[src/rtl/fifo_burst_reader_if.sv]
// Stream and FIFO read-port bundle for fifo_burst_reader.
// Signal names are from the reader's side: i_* flow into the reader, o_* flow out of it.
//   i_FIFO_COUNT  FIFO occupancy
//   i_FIFO_DATA   FIFO read data, valid the cycle after o_FIFO_RD_EN
//   o_FIFO_RD_EN  FIFO read strobe
//   o_TDATA/o_TVALID/o_TLAST  stream payload, valid and end-of-burst marker
//   i_TREADY      stream ready from the consumer
interface fifo_burst_reader_if #(
  parameter int unsigned WIDTH = 8,
  parameter int unsigned CW    = 6
);
  logic [CW-1:0]    i_FIFO_COUNT;
  logic [WIDTH-1:0] i_FIFO_DATA;
  logic             o_FIFO_RD_EN;
  logic [WIDTH-1:0] o_TDATA;
  logic             o_TVALID;
  logic             i_TREADY;
  logic             o_TLAST;

  // Reader side
  modport master (
    input  i_FIFO_COUNT, i_FIFO_DATA, i_TREADY,
    output o_FIFO_RD_EN, o_TDATA, o_TVALID, o_TLAST
  );

  // FIFO plus stream-consumer side
  modport slave (
    output i_FIFO_COUNT, i_FIFO_DATA, i_TREADY,
    input  o_FIFO_RD_EN, o_TDATA, o_TVALID, o_TLAST
  );
endinterface

[src/rtl/fifo_burst_reader.sv]
// Read-side master for a synchronous FIFO with 1-cycle read latency. Drains the FIFO in bursts
// of BURST_LEN words (or a shorter flush burst after FLUSH_TIMEOUT idle cycles with data
// waiting) and presents them as a valid/ready stream, o_TLAST marking each burst's last word.
// Ports:
//   i_CLK    clock, rising edge
//   i_RESET  synchronous reset, active-high
//   bus      fifo_burst_reader_if.master: FIFO count/data/rd_en and TDATA/TVALID/TREADY/TLAST
//   o_BUSY   burst in progress
//   o_FLUSH  1-cycle pulse in the first cycle of a timeout (partial) burst
module fifo_burst_reader #(
  parameter int unsigned WIDTH         = 8,
  parameter int unsigned DEPTH         = 32,
  parameter int unsigned BURST_LEN     = 4,
  parameter int unsigned FLUSH_TIMEOUT = 16
) (
  input  logic                i_CLK,
  input  logic                i_RESET,
  fifo_burst_reader_if.master bus,
  output logic                o_BUSY,
  output logic                o_FLUSH
);
  localparam int unsigned CW = $clog2(DEPTH) + 1;
  localparam int unsigned TW = $clog2(FLUSH_TIMEOUT) + 1;

  typedef enum logic {IDLE, BURST} state_t;

  state_t           r_state;
  state_t           w_state_nxt;
  logic             w_start;
  logic             w_flush_start;
  logic [CW-1:0]    w_len_nxt;

  logic [CW-1:0]    r_reads_left;
  logic [TW-1:0]    r_timer;
  logic             r_flush;
  logic             r_inflight;
  logic             r_inflight_last;

  // 3-entry in-order skid buffer
  logic [WIDTH-1:0] r_buf_data [0:2];
  logic             r_buf_last [0:2];
  logic [1:0]       r_wr_ptr;
  logic [1:0]       r_rd_ptr;
  logic [1:0]       r_occ;

  logic [CW-1:0]    w_count;
  logic             w_full;
  logic             w_timeout;
  logic             w_tvalid;
  logic             w_head_last;
  logic             w_xfer;
  logic             w_rd_en;

  function automatic logic [1:0] ptr_inc(input logic [1:0] p);
    return (p == 2'd2) ? 2'd0 : p + 2'd1;
  endfunction

  assign w_count     = bus.i_FIFO_COUNT;
  assign w_full      = (w_count >= CW'(BURST_LEN));
  assign w_timeout   = (w_count != '0) && (r_timer == TW'(FLUSH_TIMEOUT - 1));
  assign w_tvalid    = (r_occ != 2'd0);
  assign w_head_last = w_tvalid & r_buf_last[r_rd_ptr];
  assign w_xfer      = w_tvalid & bus.i_TREADY;

  // Read only while the buffer plus the word in flight leave room; registers only, no TREADY path
  assign w_rd_en = (r_state == BURST) && (r_reads_left != '0) &&
                   ((3'(r_occ) + 3'(r_inflight)) <= 3'd2);

  assign bus.o_FIFO_RD_EN = w_rd_en;
  assign bus.o_TDATA      = r_buf_data[r_rd_ptr];
  assign bus.o_TVALID     = w_tvalid;
  assign bus.o_TLAST      = w_head_last;
  assign o_BUSY           = (r_state == BURST);
  assign o_FLUSH          = r_flush;

  // Next-state: full burst has priority over a timeout flush
  always_comb begin
    w_state_nxt   = r_state;
    w_start       = 1'b0;
    w_flush_start = 1'b0;
    w_len_nxt     = r_reads_left;
    case (r_state)
      IDLE: begin
        if (w_full) begin
          w_state_nxt = BURST;
          w_start     = 1'b1;
          w_len_nxt   = CW'(BURST_LEN);
        end else if (w_timeout) begin
          w_state_nxt   = BURST;
          w_start       = 1'b1;
          w_flush_start = 1'b1;
          w_len_nxt     = w_count;
        end
      end
      BURST: begin
        if (w_xfer && w_head_last) w_state_nxt = IDLE;
      end
      default: w_state_nxt = IDLE;
    endcase
  end

  // State, timer, read counter and skid buffer
  always_ff @(posedge i_CLK) begin
    if (i_RESET) begin
      r_state         <= IDLE;
      r_flush         <= 1'b0;
      r_reads_left    <= '0;
      r_timer         <= '0;
      r_inflight      <= 1'b0;
      r_inflight_last <= 1'b0;
      r_wr_ptr        <= 2'd0;
      r_rd_ptr        <= 2'd0;
      r_occ           <= 2'd0;
      for (int i = 0; i < 3; i++) begin
        r_buf_data[i] <= '0;
        r_buf_last[i] <= 1'b0;
      end
    end else begin
      r_state <= w_state_nxt;
      r_flush <= w_flush_start;

      if (w_start)      r_reads_left <= w_len_nxt;
      else if (w_rd_en) r_reads_left <= r_reads_left - CW'(1);

      if ((r_state != IDLE) || w_start || (w_count == '0)) r_timer <= '0;
      else                                                  r_timer <= r_timer + TW'(1);

      // Last read of the burst carries the TLAST marker into the buffer
      r_inflight      <= w_rd_en;
      r_inflight_last <= w_rd_en && (r_reads_left == CW'(1));

      if (r_inflight) begin
        r_buf_data[r_wr_ptr] <= bus.i_FIFO_DATA;
        r_buf_last[r_wr_ptr] <= r_inflight_last;
        r_wr_ptr             <= ptr_inc(r_wr_ptr);
      end
      if (w_xfer) r_rd_ptr <= ptr_inc(r_rd_ptr);
      r_occ <= r_occ + 2'(r_inflight) - 2'(w_xfer);
    end
  end
endmodule

[src/flat_wrapper.sv]
// flat-port wrapper written by rule: the top's interface ports become plain ports
module fifo_burst_reader_flat 
#(
  parameter int unsigned WIDTH         = 8,
  parameter int unsigned DEPTH         = 32,
  parameter int unsigned BURST_LEN     = 4,
  parameter int unsigned FLUSH_TIMEOUT = 16
)
  (i_CLK, i_RESET, o_BUSY, o_FLUSH, bus_i_FIFO_COUNT, bus_i_FIFO_DATA, bus_i_TREADY, bus_o_FIFO_RD_EN, bus_o_TDATA, bus_o_TVALID, bus_o_TLAST);
  fifo_burst_reader_if #(.WIDTH(WIDTH), .CW(($clog2(DEPTH) + 1))) bus_i ();
  input  logic i_CLK;
  input  logic i_RESET;
  output logic o_BUSY;
  output logic o_FLUSH;
  input wire logic [$bits(bus_i.i_FIFO_COUNT)-1:0] bus_i_FIFO_COUNT;
  input wire logic [$bits(bus_i.i_FIFO_DATA)-1:0] bus_i_FIFO_DATA;
  input wire logic [$bits(bus_i.i_TREADY)-1:0] bus_i_TREADY;
  output wire logic [$bits(bus_i.o_FIFO_RD_EN)-1:0] bus_o_FIFO_RD_EN;
  output wire logic [$bits(bus_i.o_TDATA)-1:0] bus_o_TDATA;
  output wire logic [$bits(bus_i.o_TVALID)-1:0] bus_o_TVALID;
  output wire logic [$bits(bus_i.o_TLAST)-1:0] bus_o_TLAST;
  assign bus_i.i_FIFO_COUNT = bus_i_FIFO_COUNT;
  assign bus_i.i_FIFO_DATA = bus_i_FIFO_DATA;
  assign bus_i.i_TREADY = bus_i_TREADY;
  assign bus_o_FIFO_RD_EN = bus_i.o_FIFO_RD_EN;
  assign bus_o_TDATA = bus_i.o_TDATA;
  assign bus_o_TVALID = bus_i.o_TVALID;
  assign bus_o_TLAST = bus_i.o_TLAST;
  fifo_burst_reader #(.WIDTH(WIDTH), .DEPTH(DEPTH), .BURST_LEN(BURST_LEN), .FLUSH_TIMEOUT(FLUSH_TIMEOUT)) u_core (.i_CLK(i_CLK), .i_RESET(i_RESET), .bus(bus_i), .o_BUSY(o_BUSY), .o_FLUSH(o_FLUSH));
endmodule
[config.mk]
export PLATFORM = asap7
export DESIGN_NAME = fifo_burst_reader_flat
export DESIGN_NICKNAME = d
export VERILOG_FILES = /design/src/rtl/fifo_burst_reader_if.sv /design/src/rtl/fifo_burst_reader.sv /design/src/flat_wrapper.sv
export SDC_FILE = /design/constraint.sdc
export NUM_CORES = 1
export LEC_CHECK = 0
export BUFFER_PORTS_ARGS = -buffer_cell BUFx4_ASAP7_75t_R
export CAP_MARGIN = 20
export CORE_UTILIZATION = 45
export CORNER = BC
export DETAILED_ROUTE_END_ITERATION = 10
export GPL_ROUTABILITY_DRIVEN = 0
export PLACE_DENSITY_LB_ADDON = 0.08
export SETUP_SLACK_MARGIN = 10.0
export SYNTH_ARGS = -nofsm -noshare
export SYNTH_HDL_FRONTEND = slang
export SYNTH_SLANG_ARGS = --single-unit
[constraint.sdc]
# times in ps, capacitances in fF
create_clock -name i_CLK -period 210 [get_ports i_CLK]
set_clock_uncertainty 15 [all_clocks]
set_input_delay 21 -clock i_CLK [delete_from_list [all_inputs] [get_ports i_CLK]]
set_output_delay 21 -clock i_CLK [all_outputs]
set_load 3 [all_outputs]
======== Word-level counts from Yosys, hierarchy flattened ========
Memory sizes are Yosys's and may differ from the RTL's. A register that Yosys moved wholly into a read port is not among the register bits.
Index checks and enable logic that the tools add are counted.
operators by class
  muxes and demuxes ....................... 27
  reduce and logical (&&, ||, !) cells .... 17
  equality and inequality tests ........... 6
  order comparisons ....................... 2
  $add $sub $neg .......................... 7
  bitwise operators ....................... 3
operator list
  kind                                                                              number
  6-bit 2-to-1 mux                                                                  5
  2-bit 2-to-1 mux                                                                  8
  1-bit 2-to-1 mux                                                                  12
  6-bit nonzero test                                                                2
  8-bit 2-to-1 mux                                                                  1
  8-bit OR reduction                                                                1
  6-bit by 1-bit equality test with 1-bit output, second input constant             1
  6-bit by 3-bit >= comparator with 1-bit output, second input constant             1
  6-bit logical NOT                                                                 1
  6-bit by 1-bit subtractor with 6-bit output, second input constant                1
  5-bit by 1-bit adder with 5-bit output, second input constant                     1
  5-bit by 4-bit equality test with 1-bit output, second input constant             1
  1-bit logical AND                                                                 5
  2-bit by 1-bit adder with 2-bit output, second input constant                     2
  2-bit equality test, second input constant                                        2
  2-bit nonzero test                                                                2
  2-bit by 1-bit adder with 3-bit output                                            1
  3-bit by 2-bit less-or-equal comparator with 1-bit output, second input constant  1
  3-bit != test, second input constant                                              1
  3-bit AND reduction                                                               1
  3-bit OR reduction                                                                1
  2-bit by 1-bit adder with 2-bit output                                            1
  1-bit AND                                                                         2
  1-bit logical OR                                                                  2
  other kinds (6)                                                                   6
storage, ports and cells
  input bits .............................. 17
  word-level logic and storage cells ...... 73
  output and inout bits ................... 13
  flip-flop bits (word level) ............. 21
  RAM bits ................................ 27
  memories ................................ 2
memories
  memory             depth  bits a word  rd ports  clocked after Yosys merged registers in  wr ports  RTL line                 source
  u_core.r_buf_data  3      8            1         1                                        3         fifo_burst_reader.sv:40  logic [WIDTH-1:0] r_buf_data [0:2];
  u_core.r_buf_last  3      1            1         1                                        3         fifo_burst_reader.sv:41  logic r_buf_last [0:2];

======== Logic depth before layout (Yosys ltp) ========
Gate-level depths: netlist of run 1.
  depth after elaboration ................. 8
  gate-level depth with buffers ........... 6
  mapped depth without buffers ............ 4

======== Least setup slack after synthesis of run 1 ========
OpenSTA, ideal clock, no wires.
  kind .................................... reg2reg
  from .................................... register u_core.r_inflight
  to ...................................... memory u_core.r_buf_data[1][6]
  stages on the path, launching flop included .. 7
  path buffers ............................ 3
  library setup time ...................... 15.0 ps
  period minus slack after synthesis ...... 185.1 ps
  data arrival time ....................... 155.0 ps
  path slack .............................. 24.9 ps
  data required time ...................... 180.0 ps
  cell sequence ........................... DFFHQNx1 -> BUFx4f -> OR4x1 -> BUFx3 -> BUFx3 -> OAI21x1 -> OA21x2
RTL lines
  item                    RTL line                  source
  from (decl)             fifo_burst_reader.sv:36   logic r_inflight;
  from (signal assigned)  fifo_burst_reader.sv:129  r_inflight <= w_rd_en;
  to (decl)               fifo_burst_reader.sv:40

==> summary.txt, run 1 <==
Outcome
  – Failing checks: setup timing
  – Status: finished, violations left

Timing
  – Count of final hold-check violations: 0
  – Tcrit/Tclk final: 106.4%
  – Max_slew headroom: ~81%
  – Worst slew pin tran: just over 60 ps
  – Fin. max-slew vios: 0
  – Setup violators final: 9
  – Final min period: between 200 and 250 ps
  – RSZ-0062 raised after global routing: yes
  – Max Fclk: ~4.5 GHz
  – Total negative slack: -101.8 ps
  – Final setup margin: -13.34 ps

Power and ir drop
  – Lkg Pwr: 0.03351 uW
  – Max VDD drop: approximately 0.0039 V
  – Comb pwr share: approximately 17%
  – Sw Ratio: 27.37%
  – PnR Total Power: between 900 and 1000 uW
  – Pint: a little under 700 uW
  – Clock share of power: between 30% and 40%
  – Pwr Density: 18,330 mW/mm^2
  – Sw Pwr: between 200 and 300 uW
  – Sequential Power Share: just under 50%

Clock tree
  – Clock Pin Slew Worst Setup and Hold Paths: 24 ps
  – CTS Buf Count: 9
  – Clock Tree Root: BUFx2
  – Clock sinks: between 50 and 60
  – Depth of the CTS H-tree: 3
  – Worst skew pair latency: roughly 45 ps
  – CTS tree: done
  – Clock Tree Buf Depth: 2

Synth
  – Synthesized area per cell: between 0.1 and 0.15 sq um
  – Seq/Total Area, Yosys: between 40% and 50%
  – Synthesized area: about 41 sq um
  – Most frequent cell after synthesis: DFFHQNx1
  – Warnings from Yosys: 1
  – Async set-or-reset flop fraction in the synthesized netlist: 0%
  – Synth cell types: 32
  – Main synth FF type: DFFHQNx1
  – Post-synthesis cell count: roughly 320
  – Largest cells by area after synthesis: DFFHQNx1 (42%), OA21x2 (8.9%), OAI21x1 (8.2%)
  – Syn_nets: 336
  – Top cell type's share of synthesized area: 41.58%
  – Seq cells post-synth: slightly below 60
  – Largest area contributor in the netlist: DFFHQNx1
  – Synth top cells by count: DFFHQNx1 (59), INVx1 (36), OA21x2 (36)

Placement
  – Place WS: ~18 ps
  – Hpwl dp: ~480 microns
  – IO buf count: 29
  – DP Area: approximately 46 sq um

Floorplan
  – Die W: around 12 microns
  – Initial Utilization: 45.81%
  – Ports: 30
  – Row Count: 35
  – Core area: around 90 sq um
  – Total Die Area: ~130 sq um
  – Die height: between 10 and 15 microns

GRT
  – GRT Overall Usage: 7.271%
  – Congestion Overflow GR: 0
  – First-pass GRT wire length: between 1 and 1.5 mm
  – Largest net degree at the start of global routing: 19
  – Vias in the first global route: between 2k and 3k

Critical path
  – Worst Path Required: approximately 170 ps
  – Worst setup path class: reg -> out
  – CP Data Arrival Time: 187 ps
  – Crit end category: output port
  – Startpoint class of the critical path: flop
  – Worst-path fanout max: 8

Routing
  – DRC violations left: 0
  – Wire length per cell: 1.594 microns
  – Post-Route WL: between 700 and 800 microns
  – Via/cell ratio: 6.258
  – DR iter-0 viols: 111
  – Routed M3 length: about 340 microns
  – Router iterations before antenna repair: 4
  – WL M2: 336 microns
  – DR WL M4: about 37 microns
  – Antenna viol nets, final: 0
  – DR vias: slightly below 3k

Layout
  – Area growth syn-to-layout: 22.66%
  – Final core occ: 56.19%
  – Final Net Count: slightly above 400
  – # diodes: 0
  – Fraction of layout cells with a size suffix above 1: 43.04%
  – Finished Cell Area: between 50 and 60 sq um

Run
  – MaxCap Viol Count: 0

Hold path
  – Hold Crit Class: in -> reg
-- path summary, 6_finish.rpt --
kind | from | endpoint | slack (ps) | cells after the start
worst min-delay path | bus_i_TREADY | u_core.r_rd_ptr[1]$_SDFFE_PP0P_ | 2 | 4
worst min register to register | u_core.r_timer[4]$_SDFF_PP0_ | u_core.o_FLUSH$_SDFF_PP0_ | 30 | 1
worst max register to register | u_core.r_timer[4]$_SDFF_PP0_ | u_core.r_reads_left[0]$_SDFFE_PP0P_ | 15 | 5
worst max-delay path | flop | bus_o_TDATA[0] | -13 | 5
-- repair_timing --
| item | CTS | global route |
|---|---|---|
| pin swaps | 4 | 9 |
| hold buffers | 28 | 0 |
| cloned | 2 | 0 |
| setup endpoints to repair | 11 | 11 |
| endpoints found under the hold margin | 43 | 0 |
| setup buffers | 8 | 2 |
| gates resized for setup | 17 | 4 |
-- per-stage QoR --
stage / hold slack, ps / instances
after floorplan: 8.468 / 319
after global placement: 26.80 / 409
after detailed placement: 27.46 / 409
after CTS: 0.07602 / 463
after global routing: -0.2382 / 465
final: 1.632 / 465
-- cells by family after synthesis --
group / Yosys count / synth area share (%)
buf+inv: 58 / 8.421
simple gates: 85 / 18.85
xor+xnor: 4 / 1.550
flops: 59 / 41.58
compound gates: 113 / 29.60
-- sequential cells by signal (all words and copies together) (netlist names), named ones only --
register and count:
u_core.o_BUSY 1, u_core.o_FLUSH 1, u_core.r_buf_data 32, u_core.r_buf_last 4, u_core.r_inflight 1, u_core.r_inflight_last 1, u_core.r_occ 2, u_core.r_rd_ptr 2
u_core.r_reads_left 6, u_core.r_timer 5, u_core.r_wr_ptr 2
-- area by class of cell --
cell class,count,area (sq um)
Fill cell,523,39.57
Sequential cell,59,17.26
Multi-Input combinational cell,202,20.81
Clock inverter,3,0.2187
Tap cell,70,2.041
Clock buffer,13,1.312
Timing Repair Buffer,82,7.523
Inverter,36,1.589
-- placed cells by master, fill, tap and decap left out, drive strengths merged, types with 6 or more instances in the layout --
| cell type | synthesis | layout |
|---|---|---|
| OR3 | 8 | 8 |
| OA21 | 36 | 36 |
| NAND2 | 27 | 27 |
| OA211 | 11 | 11 |
| AND2 | 6 | 6 |
| BUF | 22 | 95 |
| NOR2 | 22 | 22 |
| INV | 36 | 39 |
| OAI21 | 29 | 29 |
| AND3 | 6 | 6 |
| AO21 | 26 | 26 |
| DFFHQN | 59 | 59 |
-- routing by layer --
| layer | track usage, % | share of wire (%) | vias to the layer above |
|---|---|---|---|
| M1 | - | - | 1220 |
| M2 | 17.58 | 45 | 1552 |
| M3 | 13.29 | 45 | 106 |
| M4 | 1.754 | 5.0 | 32 |
| M5 | 3.202 | 4.3 | 0 |
| M6 | 0 | 0 | 0 |
| M7 | 0 | 0 | - |
-- power by group through the flow --
stage                     clock network, uW  logic (uW)  registers [uW]
final                                   309         162             459
after global routing                    328         169             460
after CTS                               313         159             459
after detailed placement                  0         140             476
after global placement                    0         140             476
after floorplan                           0         112             472
-- critical path, cell delays in order (launching register included) --
cell	delay, ps
DFFHQNx2	54
BUFx6f	20
NAND2x1	6
OA211x2	26
AO21x1	18
BUFx4f	15
No activity file was read; power rests on OpenSTA's default activity.
==> run 2, diff against run 1 <==
--- a/config.mk
+++ b/config.mk
@@ -7,12 +7,14 @@
 export LEC_CHECK = 0
 export BUFFER_PORTS_ARGS = -buffer_cell BUFx4_ASAP7_75t_R
 export CAP_MARGIN = 20
+export CORE_ASPECT_RATIO = 1.5
 export CORE_UTILIZATION = 45
 export CORNER = BC
 export DETAILED_ROUTE_END_ITERATION = 10
 export GPL_ROUTABILITY_DRIVEN = 0
 export PLACE_DENSITY_LB_ADDON = 0.08
 export SETUP_SLACK_MARGIN = 10.0
+export SKIP_CTS_REPAIR_TIMING = 1
 export SYNTH_ARGS = -nofsm -noshare
 export SYNTH_HDL_FRONTEND = slang
 export SYNTH_SLANG_ARGS = --single-unit
==> run 2 against run 1 <==
  * The flow still finishes with violations (setup timing)
  * Core utilization increased by 0.51 points
  * Combinational power decreased by 2%
  * Die area increased by 0.58%
  * Sequential share of layout area decreased by 0.32 points
  * Total power increased by 2.8%
  * Via count decreased by 0.58%
  * Critical path depth unchanged
  * Sequential power about the same
  * Critical path type unchanged
==> summary.txt, run 2 (synthesis gave the netlist of run 1 again) <==
Timing
  – Tcrit/Tclk final: 106.1% (-0.23 points)
  – Max_slew headroom: 81.18% (+0.12 points)
  – Setup violators final: 9 (unchanged)
  – Worst hold slack: 1.745 ps (+0.1130 ps)
  – Max Fclk: 4.487 GHz (+0.22%)
  – Final min period: 222.9 ps (-0.4819 ps)
  – Total negative slack: -104.0 ps (-2.193 ps)
  – RSZ-0062 raised after global routing: yes
  – Final setup margin: -12.86 ps (+0.4819 ps)
  – Count of final hold-check violations: 0 (unchanged)
  – Worst slew pin tran: 60.23 ps (-0.3799 ps)
  – Fin. max-slew vios: 0 (unchanged)

Critical path
  – R2r endpoint: u_core.r_reads_left[3]$_SDFFE_PP0P_
  – Crit end category: output port
  – CP Data Arrival Time: 187 ps (about the same)
  – Critical Path End: bus_o_TDATA[1]
  – RR Startpoint: u_core.r_timer[4]$_SDFF_PP0_
  – Reg2reg setup slack: 26 ps (+11 ps)
  – Startpoint class of the critical path: flop
  – Worst-path fanout max: 7 (-1)
  – R2R cell count: 4 (-1)
  – Worst Path Required: 174 ps (about the same)
  – Worst setup path class: reg -> out

Placement
  – IO buf count: 29 (unchanged)
  – Hpwl dp: 490 microns (+2.4%)

Clock tree
  – Clock sinks: 59 (unchanged)
  – Clock Pin Slew Worst Setup and Hold Paths: 15 ps (-8 ps)
  – CTS Buf Count: 9 (unchanged)
  – Depth of the CTS H-tree: 3 (unchanged)
  – CTS tree: done
  – Clock Tree Root: BUFx4
  – Clock Tree Buf Depth: 2 (unchanged)
  – Worst skew pair latency: 46 ps (about the same)

Routing
  – DR vias: 2,893 (-0.58%)
  – Router iterations before antenna repair: 3 (-1)
  – Via/cell ratio: 6.065 (-3.1%)
  – Wire length per cell: 1.568 microns (-1.6%)
  – DR iter-0 viols: 40 (-64%)
  – DRC violations left: 0 (unchanged)
  – DR WL M4: 38 microns (+2.7%)
  – WL M2: 283 microns (-16%)
  – Post-Route WL: 748 microns (+0.94%)
  – Routed M3 length: 406 microns (+21%)
  – Antenna viol nets, final: 0 (unchanged)

Layout
  – Most frequent cells in the layout: DFFHQNx1 (56), INVx1 (36), OA21x2 (36)
  – Final Net Count: 403 (-0.98%)
  – Commonest non-fill, non-tap cell in the layout: DFFHQNx1
  – Biggest regs: u_core.r_buf_data x32, u_core.r_reads_left x6, u_core.r_timer x5
  – Reg with most FFs: u_core.r_buf_data
  – Fillcell total: 511 (-2.3%)
  – Area of the multi-input gates: 20.75 sq um (-0.28%)
  – Area growth syn-to-layout: 23.71%
  – # diodes: 0 (unchanged)
  – Register area: 17.25 sq um (about the same)
  – Fraction of layout cells with a size suffix above 1: 41.69% (-1.3 points)
  – Max reg flops: 32 (unchanged)

GRT
  – Largest net degree at the start of global routing: 29 (+10)
  – Congestion Overflow GR: 0 (unchanged)
  – Vias in the first global route: 2,623 (-6.7%)
  – First-pass GRT wire length: 1.157 mm (-8.5%)
  – GRT Overall Usage: 6.677% (-0.59 points)

Power and ir drop
  – Max VDD drop: 0.005117 V (+32%)
  – Pwr Density: 18,680 mW/mm^2 (+1.9%)
  – Lkg Pwr: 0.03376 uW (+0.76%)

Floorplan
  – Core area: 90.28 sq um (about the same)
  – Die W: 9.829 microns (-15%)
  – Initial Utilization: 45.83% (about the same)
  – Ports: 30 (unchanged)
  – Total Die Area: 135.1 sq um (+0.58%)
  – Row Count: 43 (+23%)
  – Die height: 13.74 microns (+19%)

Hold path
  – Hold Crit Class: in -> reg
  – Hold_sp: bus_i_TREADY

Run
  – MaxCap Viol Count: 0 (unchanged)

Outcome
  – Failing checks: setup timing
  – Status: finished, violations left
[run 2: cell count changes in the layout (fill, tap and decap cells not counted), sizes merged]
cell  delta
BUF      -4
[run 2: stage by stage]
| step | instance area, sq um | setup WS [ps] | power [uW] | std cells | util (%) |
|---|---|---|---|---|---|
| finish | 51.19 | -12.86 | 956.3 | 477 | 56.70 |
| global route | 51.19 | -19.42 | 982.8 | 477 | 56.70 |
| CTS | 47.94 | -18.55 | 942.5 | 442 | 53.10 |
| detailed placement | 46.22 | 18.45 | 615.7 | 426 | 51.20 |
| global placement | 46.22 | 19.02 | 615.4 | 426 | 51.20 |
| floorplan | 41.38 | 24.93 | 583.5 | 319 | - |
[run 2: critical path: stages, from the launching register on]
cell,delay (ps)
DFFHQNx2,55
BUFx6f,22
NAND2x1,6
OA211x2,25
AO21x1,17
BUFx4f,14
[run 2: cell type report]
cell class / count / share of cell area, %
inverter: 36 / 3.076
clock buffer: 13 / 2.934
timing repair buffer: 78 / 14.44
sequential: 59 / 33.69
clock inverter: 3 / 0.4272
tap: 86 / 4.899
multi-input combinational: 202 / 40.53
[run 2: where the power goes]
part | internal [uW] | switching, uW
logic | 84.4 | 73.9
registers | 446 | 15.9
clock network | 175 | 161
[run 2: layer usage]
layer | up-vias | global-route usage, % | part of all wire [%]
M4 | 20 | 2.635 | 5.1
M2 | 1577 | 12.87 | 38
M1 | 1212 | - | -
M6 | 0 | 0 | 0
M5 | 2 | 2.540 | 2.5
M3 | 82 | 14.37 | 54
M7 | - | 0 | 0
[run 2: worst min path at each step]
stage / end / slack (ps) / depth (start not counted)
finish: u_core.o_BUSY$_SDFF_PP0_ / 2 / 5
global route: u_core.o_BUSY$_SDFF_PP0_ / 1 / 5
CTS: u_core.r_reads_left[0]$_SDFFE_PP0P_ / -21 / 2
detailed placement: u_core.r_reads_left[5]$_SDFFE_PP0P_ / 27 / 2
global placement: u_core.r_reads_left[5]$_SDFFE_PP0P_ / 27 / 2
floorplan: u_core.r_reads_left[0]$_SDFFE_PP0P_ / 8 / 1
==> run 3, diff against run 2 <==
--- a/config.mk
+++ b/config.mk
@@ -8,7 +8,7 @@
 export BUFFER_PORTS_ARGS = -buffer_cell BUFx4_ASAP7_75t_R
 export CAP_MARGIN = 20
 export CORE_ASPECT_RATIO = 1.5
-export CORE_UTILIZATION = 45
+export CORE_UTILIZATION = 40
 export CORNER = BC
 export DETAILED_ROUTE_END_ITERATION = 10
 export GPL_ROUTABILITY_DRIVEN = 0
==> run 3 against run 2 <==
  * The flow still finishes with violations (setup timing)
  * Final area fell by 0.85%
  * Cell count fell by 0.63%
  * Via count fell by 2.2%
  * Die area rose by 10%
  * Critical endpoint is now bus_o_TLAST
  * Largest power group unchanged
==> summary.txt, run 3 (synthesis gave the netlist of run 1 again) <==
Timing
  – Final setup margin: -16.57 ps (-3.711 ps)
  – Count of final hold-check violations: 0 (unchanged)
  – Fin. max-slew vios: 0 (unchanged)
  – Worst hold slack: 7.250 ps (+5.505 ps)
  – Total negative slack: -126.6 ps (-22.59 ps)
  – Final min period: 226.6 ps (+3.711 ps)
  – Max_slew headroom: 80.65% (-0.53 points)
  – Max Fclk: 4.414 GHz (-1.6%)
  – Setup violators final: 10 (+1)
  – Tcrit/Tclk final: 107.9% (+1.8 points)
  – RSZ-0062 raised after global routing: yes
  – Worst slew pin tran: 61.93 ps (+1.695 ps)

Outcome
  – Failing checks: setup timing
  – Status: finished, violations left

Routing
  – Router iterations before antenna repair: 2 (-1)
  – Routed M3 length: 402 microns (-0.99%)
  – Antenna viol nets, final: 0 (unchanged)
  – Via/cell ratio: 5.966 (-1.6%)
  – Post-Route WL: 748 microns (unchanged)
  – WL M2: 286 microns (+1.1%)
  – Wire length per cell: 1.578 microns (+0.63%)
  – DR WL M4: 38 microns (unchanged)
  – DR vias: 2,828 (-2.2%)
  – DR iter-0 viols: 66 (+65%)
  – DRC violations left: 0 (unchanged)

Power and ir drop
  – Comb pwr share: 15.8% (-0.8 points)
  – Pint: 716.9 uW (+1.7%)
  – Pwr Density: 19,080 mW/mm^2 (+2.1%)
  – Sequential Power Share: 47.8% (-0.5 points)
  – Lkg Pwr: 0.03292 uW (-2.5%)
  – Sw Pwr: 251.3 uW (about the same)
  – Clock share of power: 36.4% (+1.2 points)
  – Sw Ratio: 25.95% (-0.32 points)
  – Max VDD drop: 0.004919 V (-3.9%)

Placement
  – Hpwl dp: 498.5 microns (+1.7%)
  – IO buf count: 29 (unchanged)

Layout
  – Biggest regs: u_core.r_buf_data x32, u_core.r_reads_left x6, u_core.r_timer x5
  – Area growth syn-to-layout: 22.66%
  – Final Net Count: 396 (-1.7%)
  – Max reg flops: 32 (unchanged)
  – # diodes: 0 (unchanged)
  – Reg with most FFs: u_core.r_buf_data
  – Fraction of layout cells with a size suffix above 1: 40.36% (-1.3 points)
  – Commonest non-fill, non-tap cell in the layout: DFFHQNx1
  – Most frequent cells in the layout: DFFHQNx1 (57), INVx1 (36), OA21x2 (36)

Floorplan
  – Initial Utilization: 41.22% (-4.6 points)
  – Die W: 10.30 microns (+4.8%)
  – Die height: 14.46 microns (+5.2%)
  – Row Count: 45 (+4.7%)
  – Total Die Area: 149.0 sq um (+10%)
  – Core area: 100.4 sq um (+11%)
  – Ports: 30 (unchanged)

Clock tree
  – Clock Tree Buf Depth: 2 (unchanged)
  – CTS tree: done
  – Clock sinks: 59 (unchanged)
  – Clock Pin Slew Worst Setup and Hold Paths: 16 ps (about the same)
  – Clock Tree Root: BUFx4
  – Worst skew pair latency: 46 ps (about the same)
  – CTS Buf Count: 9 (unchanged)
  – Depth of the CTS H-tree: 3 (unchanged)

Hold path
  – Hold Crit Class: in -> reg
  – Hold_sp: bus_i_FIFO_DATA[7]

Critical path
  – Worst Path Required: 174 ps (about the same)
  – Worst setup path class: reg -> out
  – CP max stage cell: DFFHQNx2
  – CP Cell Sequence: BUFx12f > NAND2x1 > OA211x2 > OA21x2 > BUFx6f
  – CP delay by family, top: flip-flops
  – CP Data Arrival Time: 191 ps (+4 ps)
  – Startpoint class of the critical path: flop
  – CP peak stage delay: 55 ps (about the same)
  – WP buf/inv: 2 (unchanged)
  – Worst-path fanout max: 8 (+1)
  – Reg2reg setup slack: 17 ps (-9 ps)
  – RR Startpoint: u_core.r_timer[4]$_SDFF_PP0_
  – Crit end category: output port

Run
  – MaxCap Viol Count: 0 (unchanged)

GRT
  – Vias in the first global route: 2,578 (-1.7%)
  – GRT Overall Usage: 6.221% (-0.46 points)
  – First-pass GRT wire length: 1.156 mm (about the same)
  – Congestion Overflow GR: 0 (unchanged)
  – Largest net degree at the start of global routing: 30 (+3.4%)
run 3: cell count changes in the layout (fill, tap and decap cells not counted):
| cell | before | now |
|---|---|---|
| BUFx3 | 19 | 12 |
| BUFx4f | 12 | 10 |
| BUFx12 | 1 | 2 |
| BUFx2 | 26 | 27 |
| DFFHQNx1 | 56 | 57 |
| DFFHQNx2 | 3 | 2 |
run 3: final timing paths:
kind	end	cells past startpoint
max	bus_o_TLAST	5
min	u_core.r_buf_data[0][7]$_SDFFCE_PN0P_	4
min reg2reg	u_core.r_reads_left[2]$_SDFFE_PP0P_	1
max reg2reg	u_core.r_reads_left[0]$_SDFFE_PP0P_	5
run 3: area by class of cell:
class                      instances  area, sq um
inverter                          36        1.575
multi-input combinational        202        20.75
sequential                        59        17.23
clock buffer                      13        1.575
clock inverter                     3       0.2187
timing repair buffer              71        6.780
fill                             555        49.63
tap                               90        2.624
run 3: stage by stage:
stage	setup slack [ps]	instance area, sq um	std cells	utilization (%)	power [uW]
4_1_cts	-21.47	48.04	445	47.86	959.1
5_1_grt	-22.61	50.75	474	50.56	995.0
3_3_place_gp	18.43	46.25	429	46.07	616.3
3_5_place_dp	16.49	46.25	429	46.07	616.4
6_report	-16.57	50.75	474	50.56	968.2
2_1_floorplan	24.93	41.38	319	-	583.5
run 3: tightest hold or removal path, stage by stage:
cell and delay, ps:
BUFx2 10, BUFx4 17, BUFx2 16, OA21x2 17
run 3: layer usage:
metal / vias up / part of all wire, % / global-route usage [%]
M4: 19 / 5.1 / 2.611
M6: 0 / 0 / 0
M3: 96 / 54 / 13.21
M2: 1515 / 38 / 11.71
M1: 1198 / - / -
M7: - / 0 / 0
M5: 0 / 2.8 / 2.736
run 3: power by group through the flow:
stage                     Combinational, uW  Sequential [uW]  Clock [uW]
after floorplan                         112              472           0
after global placement                  140              477           0
after detailed placement                140              477           0
after CTS                               140              462         357
after global routing                    161              463         371
final                                   153              462         352
